`src/rtl/unit2_wb_merge.sv`:
```
// Writeback merger: buffers ALU/MEM/IO result streams in per-source FIFOs and
// drains them onto the single register-file write port with MEM > ALU > IO priority.
module unit2_wb_merge #(
  parameter int DEPTH    = 4,
  parameter int STALL_TH = 2,
  parameter int AW       = 6,
  parameter int DW       = 32
) (
  input  logic          clk,
  input  logic          rstn,
  input  logic [AW-1:0] alu_addr,
  input  logic [DW-1:0] alu_dd_val,
  input  logic [AW-1:0] mem_addr,
  input  logic [DW-1:0] mem_dd_val,
  input  logic [AW-1:0] io_addr,
  input  logic [DW-1:0] io_dd_val,
  output logic          wb_en,
  output logic [AW-1:0] wb_addr,
  output logic [DW-1:0] wb_val,
  output logic          stall,
  output logic          overflow
);

  localparam int          PW        = $clog2(DEPTH);
  localparam int          NSRC      = 3;
  localparam logic [PW:0] FULL_CNT  = (PW+1)'(DEPTH);
  localparam logic [PW:0] STALL_CNT = (PW+1)'(DEPTH - STALL_TH);

  // Source index order doubles as arbitration priority: 0 = MEM, 1 = ALU, 2 = IO.
  logic [AW-1:0]   src_addr  [NSRC];
  logic [DW-1:0]   src_val   [NSRC];
  logic [AW-1:0]   fifo_addr [NSRC][DEPTH];
  logic [DW-1:0]   fifo_val  [NSRC][DEPTH];
  logic [PW-1:0]   wptr      [NSRC];
  logic [PW-1:0]   rptr      [NSRC];
  logic [PW:0]     cnt       [NSRC];
  logic [NSRC-1:0] push;
  logic [NSRC-1:0] pop;
  logic [NSRC-1:0] accept;
  logic [NSRC-1:0] drop;

  logic            win_vld_p0;
  logic [AW-1:0]   win_addr_p0;
  logic [DW-1:0]   win_val_p0;
  logic            wb_en_p1;
  logic [AW-1:0]   wb_addr_p1;
  logic [DW-1:0]   wb_val_p1;

  assign src_addr[0] = mem_addr;
  assign src_val[0]  = mem_dd_val;
  assign src_addr[1] = alu_addr;
  assign src_val[1]  = alu_dd_val;
  assign src_addr[2] = io_addr;
  assign src_val[2]  = io_dd_val;

  // ---- stage p0: arbitration over FIFO heads (state before this edge's pushes)
  always_comb begin
    push        = '0;
    pop         = '0;
    accept      = '0;
    drop        = '0;
    win_vld_p0  = 1'b0;
    win_addr_p0 = '0;
    win_val_p0  = '0;
    for (int s = 0; s < NSRC; s++) begin
      push[s] = (src_addr[s] != '0);
      if (!win_vld_p0 && (cnt[s] != '0)) begin
        win_vld_p0  = 1'b1;
        pop[s]      = 1'b1;
        win_addr_p0 = fifo_addr[s][rptr[s]];
        win_val_p0  = fifo_val[s][rptr[s]];
      end
    end
    // A full FIFO still accepts when its head leaves on the same edge.
    for (int s = 0; s < NSRC; s++) begin
      accept[s] = push[s] && ((cnt[s] != FULL_CNT) || pop[s]);
      drop[s]   = push[s] && !accept[s];
    end
  end

  always_comb begin
    stall = 1'b0;
    for (int s = 0; s < NSRC; s++) begin
      stall = stall | (cnt[s] >= STALL_CNT);
    end
  end

  always_ff @(posedge clk) begin
    if (!rstn) begin
      for (int s = 0; s < NSRC; s++) begin
        wptr[s] <= '0;
        rptr[s] <= '0;
        cnt[s]  <= '0;
      end
      overflow   <= 1'b0;
      wb_en_p1   <= 1'b0;
      wb_addr_p1 <= '0;
      wb_val_p1  <= '0;
    end else begin
      for (int s = 0; s < NSRC; s++) begin
        if (accept[s]) wptr[s] <= wptr[s] + 1'b1;
        if (pop[s])    rptr[s] <= rptr[s] + 1'b1;
        case ({accept[s], pop[s]})
          2'b10:   cnt[s] <= cnt[s] + 1'b1;
          2'b01:   cnt[s] <= cnt[s] - 1'b1;
          default: cnt[s] <= cnt[s];
        endcase
      end
      if (|drop) overflow <= 1'b1;
      // ---- stage p1: registered write port
      wb_en_p1   <= win_vld_p0;
      wb_addr_p1 <= win_addr_p0;
      wb_val_p1  <= win_val_p0;
    end
  end

  // Storage carries no reset; validity is tracked entirely by the pointers.
  always_ff @(posedge clk) begin
    for (int s = 0; s < NSRC; s++) begin
      if (accept[s]) begin
        fifo_addr[s][wptr[s]] <= src_addr[s];
        fifo_val[s][wptr[s]]  <= src_val[s];
      end
    end
  end

  assign wb_en   = wb_en_p1;
  assign wb_addr = wb_addr_p1;
  assign wb_val  = wb_val_p1;

endmodule
```
`config.mk`:
```
export PLATFORM = asap7
export DESIGN_NAME = unit2_wb_merge
export DESIGN_NICKNAME = d
export VERILOG_FILES = /design/src/rtl/unit2_wb_merge.sv
export SDC_FILE = /design/constraint.sdc
export NUM_CORES = 1
export LEC_CHECK = 0
export ABC_AREA = 1
export BUFFER_PORTS_ARGS = -buffer_cell BUFx2_ASAP7_75t_R
export CAP_MARGIN = 20
export CORE_AREA = 1 1 17.9 34.9
export CORNER = TC
export DETAILED_ROUTE_END_ITERATION = 12
export DIE_AREA = 0 0 18.9 35.9
export GPL_TIMING_DRIVEN = 0
export HOLD_SLACK_MARGIN = 12.0
export PLACE_DENSITY = 0.89
export RECOVER_POWER = 100
export SLEW_MARGIN = 20
export SYNTH_ARGS = -nofsm -noshare
export SYNTH_HDL_FRONTEND = slang
export SYNTH_SLANG_ARGS = --single-unit
```
`constraint.sdc`:
```
# times in ps, capacitances in fF
create_clock -name clk -period 460 [get_ports clk]
set_input_delay 92 -clock clk [delete_from_list [all_inputs] [get_ports clk]]
set_output_delay 92 -clock clk [all_outputs]
set_load 2 [all_outputs]
```
==> Word level (Yosys, flattened, before mapping) <==
Memories as Yosys holds them, arrays and structs flattened.
Cells that the tools add are included.
{ "totals": {"reg_bits": 40, "latch_bits": 0, "ram_bits": 477, "romBits": 0, "inputBits": 116, "output_inout_bits": 41, "elab_cells": 202, "memories": 5} }
{ "op_classes": {"addsub": 12, "multipliers": 0, "n_div": 0, "n_lt_le_gt_ge": 12, "n_eq_ne": 9, "shift": 0, "n_mux": 108, "bitwise_logic": 23, "n_reduce_logical": 29} }
{ "memory_table": {"columns": ["name", "depth", "width", "rd", "rd_clocked_by_memory_dff", "write_ports", "line", "text"], "rows": [
  ["fifo_val", 3, 128, 3, 0, 3, "33", "logic [DW-1:0] fifo_val [NSRC][DEPTH];"],
  ["fifo_addr", 3, 24, 3, 0, 3, "32", "logic [AW-1:0] fifo_addr [NSRC][DEPTH];"],
  ["cnt", 3, 3, 3, 0, 3, "36", "logic [PW:0] cnt [NSRC];"],
  ["rptr", 3, 2, 3, 0, 3, "35", "logic [PW-1:0] rptr [NSRC];"],
  ["wptr", 3, 2, 3, 0, 3, "34", "logic [PW-1:0] wptr [NSRC];"]
]} }
{ "ops": {"columns": ["cell", "n"], "rows": [
  ["$mux W128", 3],
  ["$mux W32", 12],
  ["$bmux W32 S2", 3],
  ["$demux W32 S2", 3],
  ["$mux W24", 3],
  ["$mux W6", 12],
  ["$mux W1", 51],
  ["$bmux W6 S2", 3],
  ["$demux W6 S2", 3],
  ["$mux W3", 9],
  ["$ge A3 B3 Y1 const B", 6],
  ["$not A2 Y3", 6],
  ["$reduce_bool A6 Y1", 3],
  ["$or A1 B1 Y1", 17],
  ["$add A2 B1 Y2 const B", 6],
  ["$mux W2", 6],
  ["$logic_and A1 B1 Y1", 11],
  ["$add A3 B1 Y3 const B", 3],
  ["$ge A3 B2 Y1 const B", 3],
  ["$lt A3 B1 Y1 const B", 3],
  ["$ne A3 B3 Y1 const B", 3],
  ["$reduce_bool A3 Y1", 3],
  ["$sub A3 B1 Y3 const B", 3],
  ["$eq A2 B1 Y1 const B", 3],
  ["other kinds (5)", 15]
]} }

==> Depth between registers and ports, before layout <==
Gate-level depths: netlist (run 1).
{ "logic_depth": {"depth_word": 17, "depth_mapped": 11, "mapped_depth_nobuf": 9} }

==> Least setup slack after synthesis (run 1) <==
OpenSTA, ideal clock, no wires.
{ "synth_path": {"path_type": "in2reg", "startpoint": "in io_addr[0]", "endpoint": "mem fifo_val[0][324] (netlist name)", "setup_time_ps": 20.8, "arrival_time_ps": 294.3, "path_slack_ps": 145.0, "path_stages": 9, "n_path_buf": 5, "path_cell_list": "BUFx2 -> NOR2x1 -> AND3x1 -> BUFx3 -> OR4x1 -> BUFx3 -> BUFx12f -> BUFx4f -> AOI21x1"} }
{ "synth_rtl": {"columns": ["element", "line", "text"], "rows": [
  ["start, declared", "15", "input logic [AW-1:0] io_addr,"],
  ["end, declared", "33", null]
]} }

==> results of run 1 <==
## report_power, final
part / leakage, nW / switching (mW) / internal, mW
clock network: 17.5 / 0.462 / 0.499
logic: 158 / 1.30 / 1.07
registers: 118 / 0.413 / 2.27
total: 293 / 2.17 / 3.84
## worst register-to-register path, delay by kind of cell (launching register included)
| family | cells | stage delay, ps |
|---|---|---|
| simple gates | 4 | 144 |
| buf+inv | 4 | 140 |
| compound gates | 1 | 35 |
| flops | 1 | 74 |
## worst min-delay path by stage
stage	from	to	depth (start not counted)
floorplan	fifo_val[0][257]$_DFFE_PP_	fifo_val[0][257]$_DFFE_PP_	1
global placement	fifo_val[0][304]$_DFFE_PP_	fifo_val[0][304]$_DFFE_PP_	1
detailed placement	fifo_val[0][337]$_DFFE_PP_	fifo_val[0][337]$_DFFE_PP_	1
CTS	io_dd_val[0]	fifo_val[0][352]$_DFFE_PP_	3
global route	mem_dd_val[13]	fifo_val[0][109]$_DFFE_PP_	2
finish	alu_dd_val[9]	fifo_val[0][169]$_DFFE_PP_	2
## per-stage QoR
stage	util, %	worst slack (ps)
6_report	63.9	53.3
5_1_grt	63.9	47.4
4_1_cts	64.5	94.6
3_5_place_dp	62.4	95.7
3_3_place_gp	62.4	96.0
2_1_floorplan	-	145
## metal layers
layer | share of wire (%) | wire length (µm)
M7 | 0 | 0
M6 | 0 | 0
M5 | 2.9 | 229
M4 | 14 | 1140
M3 | 49 | 3870
M2 | 34 | 2680
## sequential cells by signal, indices dropped and copies added, names as in the netlist
name / cells
fifo_val: 384
fifo_addr: 72
wb_val: 32
cnt: 9
rptr: 6
wb_addr: 6
wptr: 6
overflow: 1
wb_en: 1
## synth_stat cells
cell and instances:
AND2x2 9, AND3x1 25, AO21x1 399, AO21x2 17, AO31x2 1, AO32x1 65, AOI21x1 227, AOI22x1 20
BUFx12f 7, BUFx2 115, BUFx3 40, BUFx4 1, BUFx4f 6, BUFx6f 27, DFFHQNx1 517, INVx1 67
INVx2 3, NAND2x1 413, NAND2x2 5, NAND3x1 2, NAND3x2 1, NOR2x1 337, NOR2x2 3, NOR3x1 1
NOR3x2 1, OA21x2 159, OAI21x1 7, OAI22x1 2, OR2x2 7, OR3x1 4, OR4x1 5, OR5x1 1
XOR2x2 5
## cells in the final DEF, fill, tap and decap left out, types with 2 or more instances in the layout
cell type / Yosys / layout
BUFx3: 40 / 16
INVx3: 0 / 4
BUFx12f: 7 / 2
INVx2: 3 / 2
AO21x2: 17 / 17
OR3x1: 4 / 4
BUFx10: 0 / 2
NAND2x1: 413 / 415
AO32x1: 65 / 65
BUFx4f: 6 / 2
BUFx8: 0 / 3
OR2x2: 7 / 7
OAI22x1: 2 / 2
AOI22x1: 20 / 20
BUFx6f: 27 / 10
BUFx2: 115 / 319
NAND3x1: 2 / 3
BUFx16f: 0 / 22
AND3x1: 25 / 25
NOR2x1: 337 / 338
AND2x2: 9 / 9
AOI21x1: 227 / 227
BUFx24: 0 / 5
AO21x1: 399 / 399
OAI21x1: 7 / 7
OA21x2: 159 / 159
XOR2x2: 5 / 5
DFFHQNx1: 517 / 517
OR4x1: 5 / 5
NOR2x2: 3 / 2
NAND2x2: 5 / 3
NOR3x1: 1 / 2
INVx1: 67 / 68
## layout make-up
cell class / instances / area share, %
multi-input cells: 1716 / 45.1
flip-flops and latches: 517 / 41.5
plain buffers: 196 / 4.31
repair buffers: 150 / 3.01
clock buffers: 36 / 2.91
well taps: 250 / 2.01
inverters: 70 / 0.851
clock inverters: 7 / 0.309
## logic make-up (layout without fill, tap and decap cells)
| family | count (synthesis) | after routing | share of synthesized area, % |
|---|---|---|---|
| simple gates | 814 | 814 | 21.5 |
| buf+inv | 266 | 459 | 6.40 |
| flops | 517 | 517 | 44.8 |
| xor+xnor | 5 | 5 | 0.238 |
| compound gates | 897 | 897 | 27.1 |
==> impl_metrics.py, run 1 <==
metrics = {
    "global_route": {
        "grt_first_pass_wirelength_mm": 11.7,
        "grt_max_degree": 31,
        "use_m3_pct": 28.6,
        "busiest_layer": "M2",
        "gr-total-overflow": 0,
        "m2_usage_pct": 32.6,
        "grt_use_total_pct": 13.7,
        "use_m4_pct": 2.54,
        "grt_pass1_vias": 20972,
    },
    "synthesis": {
        "netlist_top_cells_area": "DFFHQNx1 (45%), NAND2x1 (11%), AO21x1 (10%), NOR2x1 (8.8%), AOI21x1 (7.9%)",
        "ys_warn_count": 3,
        "syn-num-nets": 2615,
        "yosysSeqAreaShare_pct": 44.8,
        "synth.top_cell.area_share_pct": 44.8,
        "netlist_instances": 2499,
        "ys_types": 33,
        "syn_area_per_cell_um2": 0.135,
        "ys_ff_latch": 517,
        "yosysTopAreaCell": "DFFHQNx1",
        "syn_area_um2": 337,
    },
    "cells_and_area": {
        "fillers": 2790,
        "diodes": 0,
        "area.growth.synth_to_final_pct": 7.92,
        "area.sequential_um2": 151,
        "multi_input_area_um2": 164,
        "post-route-cell-area_um2": 363,
        "fin_cells": 2942,
        "nNetsFinal": 2791,
        "drive_gt1_share_pct": 22.1,
    },
    "placement": {
        "gp_congestion": 0.610,
        "hpwl_mm": 5.70,
        "dpl_cell_area_um2": 355,
        "dpl.cell_count": 2899,
        "io_buffer_count": 150,
    },
    "sta": {
        "setup_viol_count_final": 0,
        "rsz0062_at_grt": "no",
        "fin_worst_skew_ps": 12.4,
        "fmax_ghz": 2.46,
        "fin_hold_ws_ps": 15.5,
        "finalSetupTns_ps": 0,
        "maxSlewViolCount": 0,
        "slew_headroom_pct": 59.5,
        "timing_hold_violations_final": 0,
        "worstMarginPinSlew_ps": 130,
        "finalCritPeriodShare_pct": 88.4,
        "period_minus_slack_ps": 407,
    },
    "cts": {
        "path_clk_slew_ps": 23,
        "htree_levels": 1,
        "cts_made_buffers": 24,
        "cts_tree": "built",
        "cts.repair.resized": 0,
        "ctsHoldBuffers": 0,
        "clock_latency_ps": 100,
        "cts.sinks": 517,
        "root_buffer": "BUFx8",
        "post_cts.repair.setup_buffers": 0,
        "clk_path_buf_depth": 3,
    },
    "worst_hold_path": {
        "hp-class": "in2reg",
    },
    "worst_setup_path": {
        "cp-end-kind": "flop",
        "critPathMaxStageDelay_ps": 74,
        "cp-start-kind": "flop",
        "regToRegStartpoint": "cnt[0][0]$_SDFFCE_PN0P_",
        "path_delay_family": "simple AND/OR/NAND/NOR gates",
        "crit_end": "fifo_val[0][194]$_DFFE_PP_",
        "reg2reg_slack_ps": 53,
        "setup.worst_path.start": "cnt[0][0]$_SDFFCE_PN0P_",
        "cpMaxStageDelayCell": "DFFHQNx1",
        "crit_required_ps": 543,
        "cp_max_fo": 10,
        "arrival_ps": 490,
        "r2r-end": "fifo_val[0][194]$_DFFE_PP_",
        "worstPathCellList": "NAND3x1 -> NAND2x2 -> NAND2x1 -> INVx2 -> AND3x1 -> BUFx2 -> BUFx2 -> BUFx2 -> AO21x2",
        "critical_path_depth": 9,
        "cpMostUsedCell": "BUFx2",
        "critical_path_class": "reg2reg",
        "cp_num_buf_inv": 4,
        "rr_worst_depth": 9,
    },
    "job": {
        "maxCapViolations": 0,
    },
    "floorplanning": {
        "die_x_um": 18.9,
        "fp-row-count": 125,
        "core_area_um2": 569,
        "initial_core_util_pct": 59.2,
        "die_area_um2": 679,
        "top_level_ports": 157,
        "die_h_um": 35.9,
    },
    "drt": {
        "viasPerCell": 8.01,
        "vias": 23555,
        "drc_errors": 0,
        "drt-wirelength-per-cell_um": 2.69,
        "wl_mm": 7.92,
        "postRouteAntennaNets": 0,
        "detail_route.first_pass.iterations": 4,
        "drtIter0Drc": 546,
    },
    "pwr": {
        "power.density_nw_per_um2": 16500,
        "leakage_nw": 293,
        "vdd_drop_max_v": 0.00613,
        "p_total_mw": 6.01,
    },
    "outcome": {
        "outcome": "completed",
    },
}
Note: power is estimated with default switching activity, not from simulation.
==> run 2: changes to the inputs <==
--- a/config.mk
+++ b/config.mk
@@ -6,16 +6,19 @@
 export NUM_CORES = 1
 export LEC_CHECK = 0
 export ABC_AREA = 1
-export BUFFER_PORTS_ARGS = -buffer_cell BUFx2_ASAP7_75t_R
 export CAP_MARGIN = 20
-export CORE_AREA = 1 1 17.9 34.9
+export CELL_PAD_IN_SITES_DETAIL_PLACEMENT = 1
+export CELL_PAD_IN_SITES_GLOBAL_PLACEMENT = 1
+export CORE_AREA = 1 1 18.6 36.3
 export CORNER = TC
 export DETAILED_ROUTE_END_ITERATION = 12
-export DIE_AREA = 0 0 18.9 35.9
+export DIE_AREA = 0 0 19.6 37.3
+export DONT_BUFFER_PORTS = 1
 export GPL_TIMING_DRIVEN = 0
 export HOLD_SLACK_MARGIN = 12.0
-export PLACE_DENSITY = 0.89
+export PLACE_DENSITY = 0.95
 export RECOVER_POWER = 100
+export SETUP_SLACK_MARGIN = 10.0
 export SLEW_MARGIN = 20
 export SYNTH_ARGS = -nofsm -noshare
 export SYNTH_HDL_FRONTEND = slang
==> impl_metrics.py, run 2 (same netlist as run 1, synthesis figures left out) <==
metrics = {
    "global_route": {
        "grt_pass1_vias": 22318,
        "grt_first_pass_wirelength_mm": 13.2,
        "gr-total-overflow": 0,
        "grt_max_degree": 28,
        "grt_use_total_pct": 14.5,
    },
    "drt": {
        "vias": 24150,
        "drc_errors": 0,
        "wl_mm": 9.01,
        "wl_m3_mm": 4.61,
        "postRouteAntennaNets": 0,
        "wl_m2_mm": 3.11,
        "drtIter0Drc": 480,
        "detail_route.first_pass.iterations": 4,
        "m4_length_mm": 1.06,
        "drt-wirelength-per-cell_um": 3.10,
        "viasPerCell": 8.29,
    },
    "cts": {
        "htree_levels": 1,
        "path_clk_slew_ps": 23,
        "cts.repair.resized": 0,
        "clk_path_buf_depth": 3,
        "clock_latency_ps": 99,
        "cts_made_buffers": 25,
        "root_buffer": "BUFx8",
        "cts.sinks": 517,
        "cts_tree": "built",
    },
    "worst_setup_path": {
        "crit_required_ps": 542,
        "cp-end-kind": "flop",
        "arrival_ps": 486,
        "cp-start-kind": "flop",
        "rr_worst_depth": 7,
        "critical_path_class": "reg2reg",
        "worstPathCellList": "NAND3x1 -> NAND2x2 -> NAND2x1 -> OR3x1 -> BUFx2 -> BUFx2 -> OA21x2",
        "cpMostUsedCell": "BUFx2",
        "cpMaxStageDelayCell": "DFFHQNx1",
        "cp_max_fo": 10,
        "critPathMaxStageDelay_ps": 73,
    },
    "cells_and_area": {
        "drive_gt1_share_pct": 20.9,
        "diodes": 0,
        "area.growth.synth_to_final_pct": 7.00,
        "largest_reg_flops": 384,
        "final_common_cell": "DFFHQNx1",
        "nNetsFinal": 2750,
        "final_cell_mix": "DFFHQNx1 (517), NAND2x1 (416), AO21x1 (399)",
    },
    "placement": {
        "hpwl_mm": 6.27,
        "dp_slack_ps": 116,
        "gp_congestion": 0.583,
        "io_buffer_count": 0,
    },
    "worst_hold_path": {
        "whs_path_depth": 2,
        "hp-class": "in2reg",
    },
    "floorplanning": {
        "core_area_um2": 616,
        "die_x_um": 19.6,
        "fp-row-count": 130,
        "die_h_um": 37.3,
        "top_level_ports": 157,
        "initial_core_util_pct": 54.7,
        "die_area_um2": 731,
    },
    "sta": {
        "finalSetupTns_ps": 0,
        "worstMarginPinSlew_ps": 113,
        "timing_hold_violations_final": 0,
        "finalCritPeriodShare_pct": 88.0,
        "period_minus_slack_ps": 405,
        "setup_viol_count_final": 0,
        "rsz0062_at_grt": "no",
        "setup_slack_ps": 55.2,
        "fin_worst_skew_ps": 11.0,
        "maxSlewViolCount": 0,
        "slew_headroom_pct": 64.5,
        "fin_hold_ws_ps": 17.2,
        "fmax_ghz": 2.47,
    },
    "pwr": {
        "leakage_nw": 290,
        "power.density_nw_per_um2": 16700,
        "p_total_mw": 6.00,
        "vdd_drop_max_v": 0.00477,
    },
    "job": {
        "maxCapViolations": 0,
    },
    "outcome": {
        "outcome": "completed",
    },
}
[run 2: per-layer routing]
| layer | share of wire (%) | global-route usage [%] | up-vias |
|---|---|---|---|
| M7 | 0 | 0 | - |
| M2 | 35 | 33.2 | 13612 |
| M3 | 51 | 31.6 | 1789 |
| M5 | 2.5 | 2.60 | 2 |
| M4 | 12 | 2.61 | 134 |
| M6 | 0.033 | 0 | 0 |
| M1 | - | - | 8613 |
[run 2: critical path: cells and delay by family, from the launching register on]
| kind | cells | cell delay, ps |
|---|---|---|
| compound gates | 1 | 30 |
| flops | 1 | 73 |
| buf+inv | 2 | 101 |
| simple gates | 4 | 171 |
[run 2: report_power, final]
| group | internal [mW] | switching, mW |
|---|---|---|
| sequential | 2.27 | 0.428 |
| combinational | 1.04 | 1.33 |
| clock | 0.459 | 0.465 |
[run 2: final timing paths]
kind,startpoint,endpoint,slack [ps]
worst max-delay path,cnt[0][0]$_SDFFCE_PN0P_,fifo_val[0][134]$_DFFE_PP_,55
worst min register to register,fifo_val[0][368]$_DFFE_PP_,fifo_val[0][368]$_DFFE_PP_,52
worst max register to register,cnt[0][0]$_SDFFCE_PN0P_,fifo_val[0][134]$_DFFE_PP_,55
worst min-delay path,mem_dd_val[14],fifo_val[0][78]$_DFFE_PP_,17
[run 2: final cells by class]
cell class	instances	area (µm²)
fillers	4240	256
multi-input cells	1716	164
flip-flops and latches	517	151
plain buffers	196	16.3
clock buffers	36	9.83
repair buffers	108	7.87
well taps	260	7.58
inverters	70	3.11
clock inverters	9	0.802
[run 2: metrics by stage]
stage,cell area [µm²],utilization (%),cells
after floorplan,337,-,2499
after global placement,344,55.9,2759
after detailed placement,344,55.9,2759
after CTS,363,58.9,2912
after global routing,360,58.5,2912
final,360,58.5,2912
[run 2: what timing repair did]
item / 4_1_cts / 5_1_grt
hold endpoints to repair: 432 / 0
hold buffers: 108 / 0
setup buffers: 0 / 0
endpoints found under the setup margin: 0 / 0
==> run 3: changes to the inputs <==
--- a/config.mk
+++ b/config.mk
@@ -9,14 +9,14 @@
 export CAP_MARGIN = 20
 export CELL_PAD_IN_SITES_DETAIL_PLACEMENT = 1
 export CELL_PAD_IN_SITES_GLOBAL_PLACEMENT = 1
-export CORE_AREA = 1 1 18.6 36.3
+export CORE_AREA = 1 1 30.2 30.4
 export CORNER = TC
 export DETAILED_ROUTE_END_ITERATION = 12
-export DIE_AREA = 0 0 19.6 37.3
+export DIE_AREA = 0 0 31.2 31.4
 export DONT_BUFFER_PORTS = 1
 export GPL_TIMING_DRIVEN = 0
 export HOLD_SLACK_MARGIN = 12.0
-export PLACE_DENSITY = 0.95
+export PLACE_DENSITY = 0.75
 export RECOVER_POWER = 100
 export SETUP_SLACK_MARGIN = 10.0
 export SLEW_MARGIN = 20
==> impl_metrics.py, run 3 (same netlist as run 1, synthesis figures left out) <==
metrics = {
    "cells_and_area": {
        "final_common_cell": "DFFHQNx1",
        "diodes": 0,
        "area.growth.synth_to_final_pct": 9.90,
        "drive_gt1_share_pct": 24.1,
        "final_cell_mix": "DFFHQNx1 (517), NAND2x1 (415), AO21x1 (399)",
        "nNetsFinal": 2858,
        "largest_reg_flops": 384,
        "post-route-cell-area_um2": 370,
    },
    "pwr": {
        "combPwrFrac_pct": 39.6,
        "leakage_nw": 300,
        "seqPwrFrac_pct": 43.6,
        "power.density_nw_per_um2": 16700,
        "p_sw_mw": 2.28,
        "vdd_drop_max_v": 0.00509,
        "p_clk_share_pct": 16.8,
        "power.internal_mw": 3.90,
        "p_sw_share_pct": 36.8,
    },
    "outcome": {
        "outcome": "completed",
    },
    "global_route": {
        "grt_use_total_pct": 11.6,
        "gr-total-overflow": 0,
        "grt_pass1_vias": 22443,
        "grt_first_pass_wirelength_mm": 13.9,
        "grt_max_degree": 24,
    },
    "worst_hold_path": {
        "hp-class": "in2reg",
        "whs_path_depth": 2,
    },
    "placement": {
        "gp_congestion": 0.593,
        "hpwl_mm": 7.03,
        "io_buffer_count": 0,
        "dpl_cell_area_um2": 345,
    },
    "cts": {
        "root_buffer": "BUFx8",
        "cts.repair.resized": 0,
        "cts.sinks": 517,
        "htree_levels": 1,
        "clock_latency_ps": 105,
        "clk_path_buf_depth": 3,
        "cts_made_buffers": 29,
        "path_clk_slew_ps": 19,
        "cts_tree": "built",
    },
    "drt": {
        "wl_mm": 9.76,
        "drt-wirelength-per-cell_um": 3.22,
        "drtIter0Drc": 507,
        "drc_errors": 0,
        "detail_route.first_pass.iterations": 4,
        "viasPerCell": 7.97,
        "postRouteAntennaNets": 0,
        "vias": 24192,
    },
    "floorplanning": {
        "initial_core_util_pct": 39.6,
        "core_area_um2": 850,
        "top_level_ports": 157,
        "die_area_um2": 980,
        "fp-row-count": 108,
        "die_h_um": 31.4,
        "die_x_um": 31.2,
    },
    "worst_setup_path": {
        "cp-end-kind": "flop",
        "cp_max_fo": 10,
        "crit_required_ps": 546,
        "arrival_ps": 491,
        "critical_path_class": "reg2reg",
        "rr_worst_depth": 11,
        "cp-start-kind": "flop",
    },
    "sta": {
        "finalSetupTns_ps": 0,
        "period_minus_slack_ps": 406,
        "rsz0062_at_grt": "no",
        "slew_headroom_pct": 60.6,
        "maxSlewViolCount": 0,
        "timing_hold_violations_final": 0,
        "fin_worst_skew_ps": 11.6,
        "finalCritPeriodShare_pct": 88.2,
        "worstMarginPinSlew_ps": 126,
        "fmax_ghz": 2.47,
        "setup_viol_count_final": 0,
    },
    "job": {
        "maxCapViolations": 0,
    },
}
[run 3: cell count changes in the layout (fill, tap and decap cells not counted), moves of 3 or more]
cell,before,now
BUFx2,276,383
BUFx4f,11,4
BUFx10,1,5
BUFx16f,22,26
INVx3,6,3
BUFx3,11,15
BUFx6f,6,9
[run 3: final timing paths]
kind / startpoint / slack (ps) / end
setup / recovery: cnt[1][1]$_SDFFCE_PN0P_ / 54 / fifo_val[0][167]$_DFFE_PP_
hold / removal: mem_dd_val[17] / 14 / fifo_val[0][81]$_DFFE_PP_
setup reg to reg: cnt[1][1]$_SDFFCE_PN0P_ / 54 / fifo_val[0][167]$_DFFE_PP_
hold reg to reg: fifo_val[0][273]$_DFFE_PP_ / 52 / fifo_val[0][273]$_DFFE_PP_
[run 3: area by class of cell]
class | instances | area, µm²
sequential | 517 | 151
clock inverter | 7 | 0.875
multi-input combinational | 1716 | 164
tap | 271 | 7.90
buffer | 196 | 16.0
timing repair buffer | 212 | 15.5
clock buffer | 45 | 12.0
inverter | 70 | 3.08
fill | 5147 | 480
[run 3: power groups by stage]
stage	registers (mW)	logic (mW)	clock network (mW)
final	2.69	2.45	1.04
after detailed placement	2.74	2.39	0
after floorplan	2.69	1.98	0
after global placement	2.73	2.35	0
after CTS	2.70	2.48	1.04
after global routing	2.72	2.55	1.07
[run 3: timing repair]
item	in CTS	in global routing
endpoints found under the setup margin	0	0
hold buffers	191	21
hold endpoints to repair	432	32
setup buffers	0	0
[run 3: critical path, cell delays in order, from the launching register on]
cell and delay [ps]:
DFFHQNx1 80, NAND2x2 35, NOR2x2 18, NAND2x2 19
NAND2x1 38, INVx2 18, AND3x1 29, BUFx2 35
BUFx12f 28, BUFx2 37, AO21x1 26, BUFx2 18
[run 3: metrics by stage]
step	total power [mW]	utilization, %	std cells	hold slack (ps)	setup slack (ps)
final	6.18	43.5	3034	14.3	54.4
after global routing	6.35	43.5	3034	12.0	44.3
after CTS	6.21	43.7	3013	12.1	94.8
after detailed placement	5.13	40.5	2770	52.2	116
after global placement	5.08	40.5	2770	51.5	117
after floorplan	4.67	-	2499	50.5	145
[run 3: layer usage]
metal	GRT usage [%]	routed length [µm]	up-vias
M7	0	0	-
M6	0	0	0
M5	2.38	303	4
M4	2.59	919	190
M3	24.1	4780	1366
M2	27.4	3750	13800
M1	-	-	8832
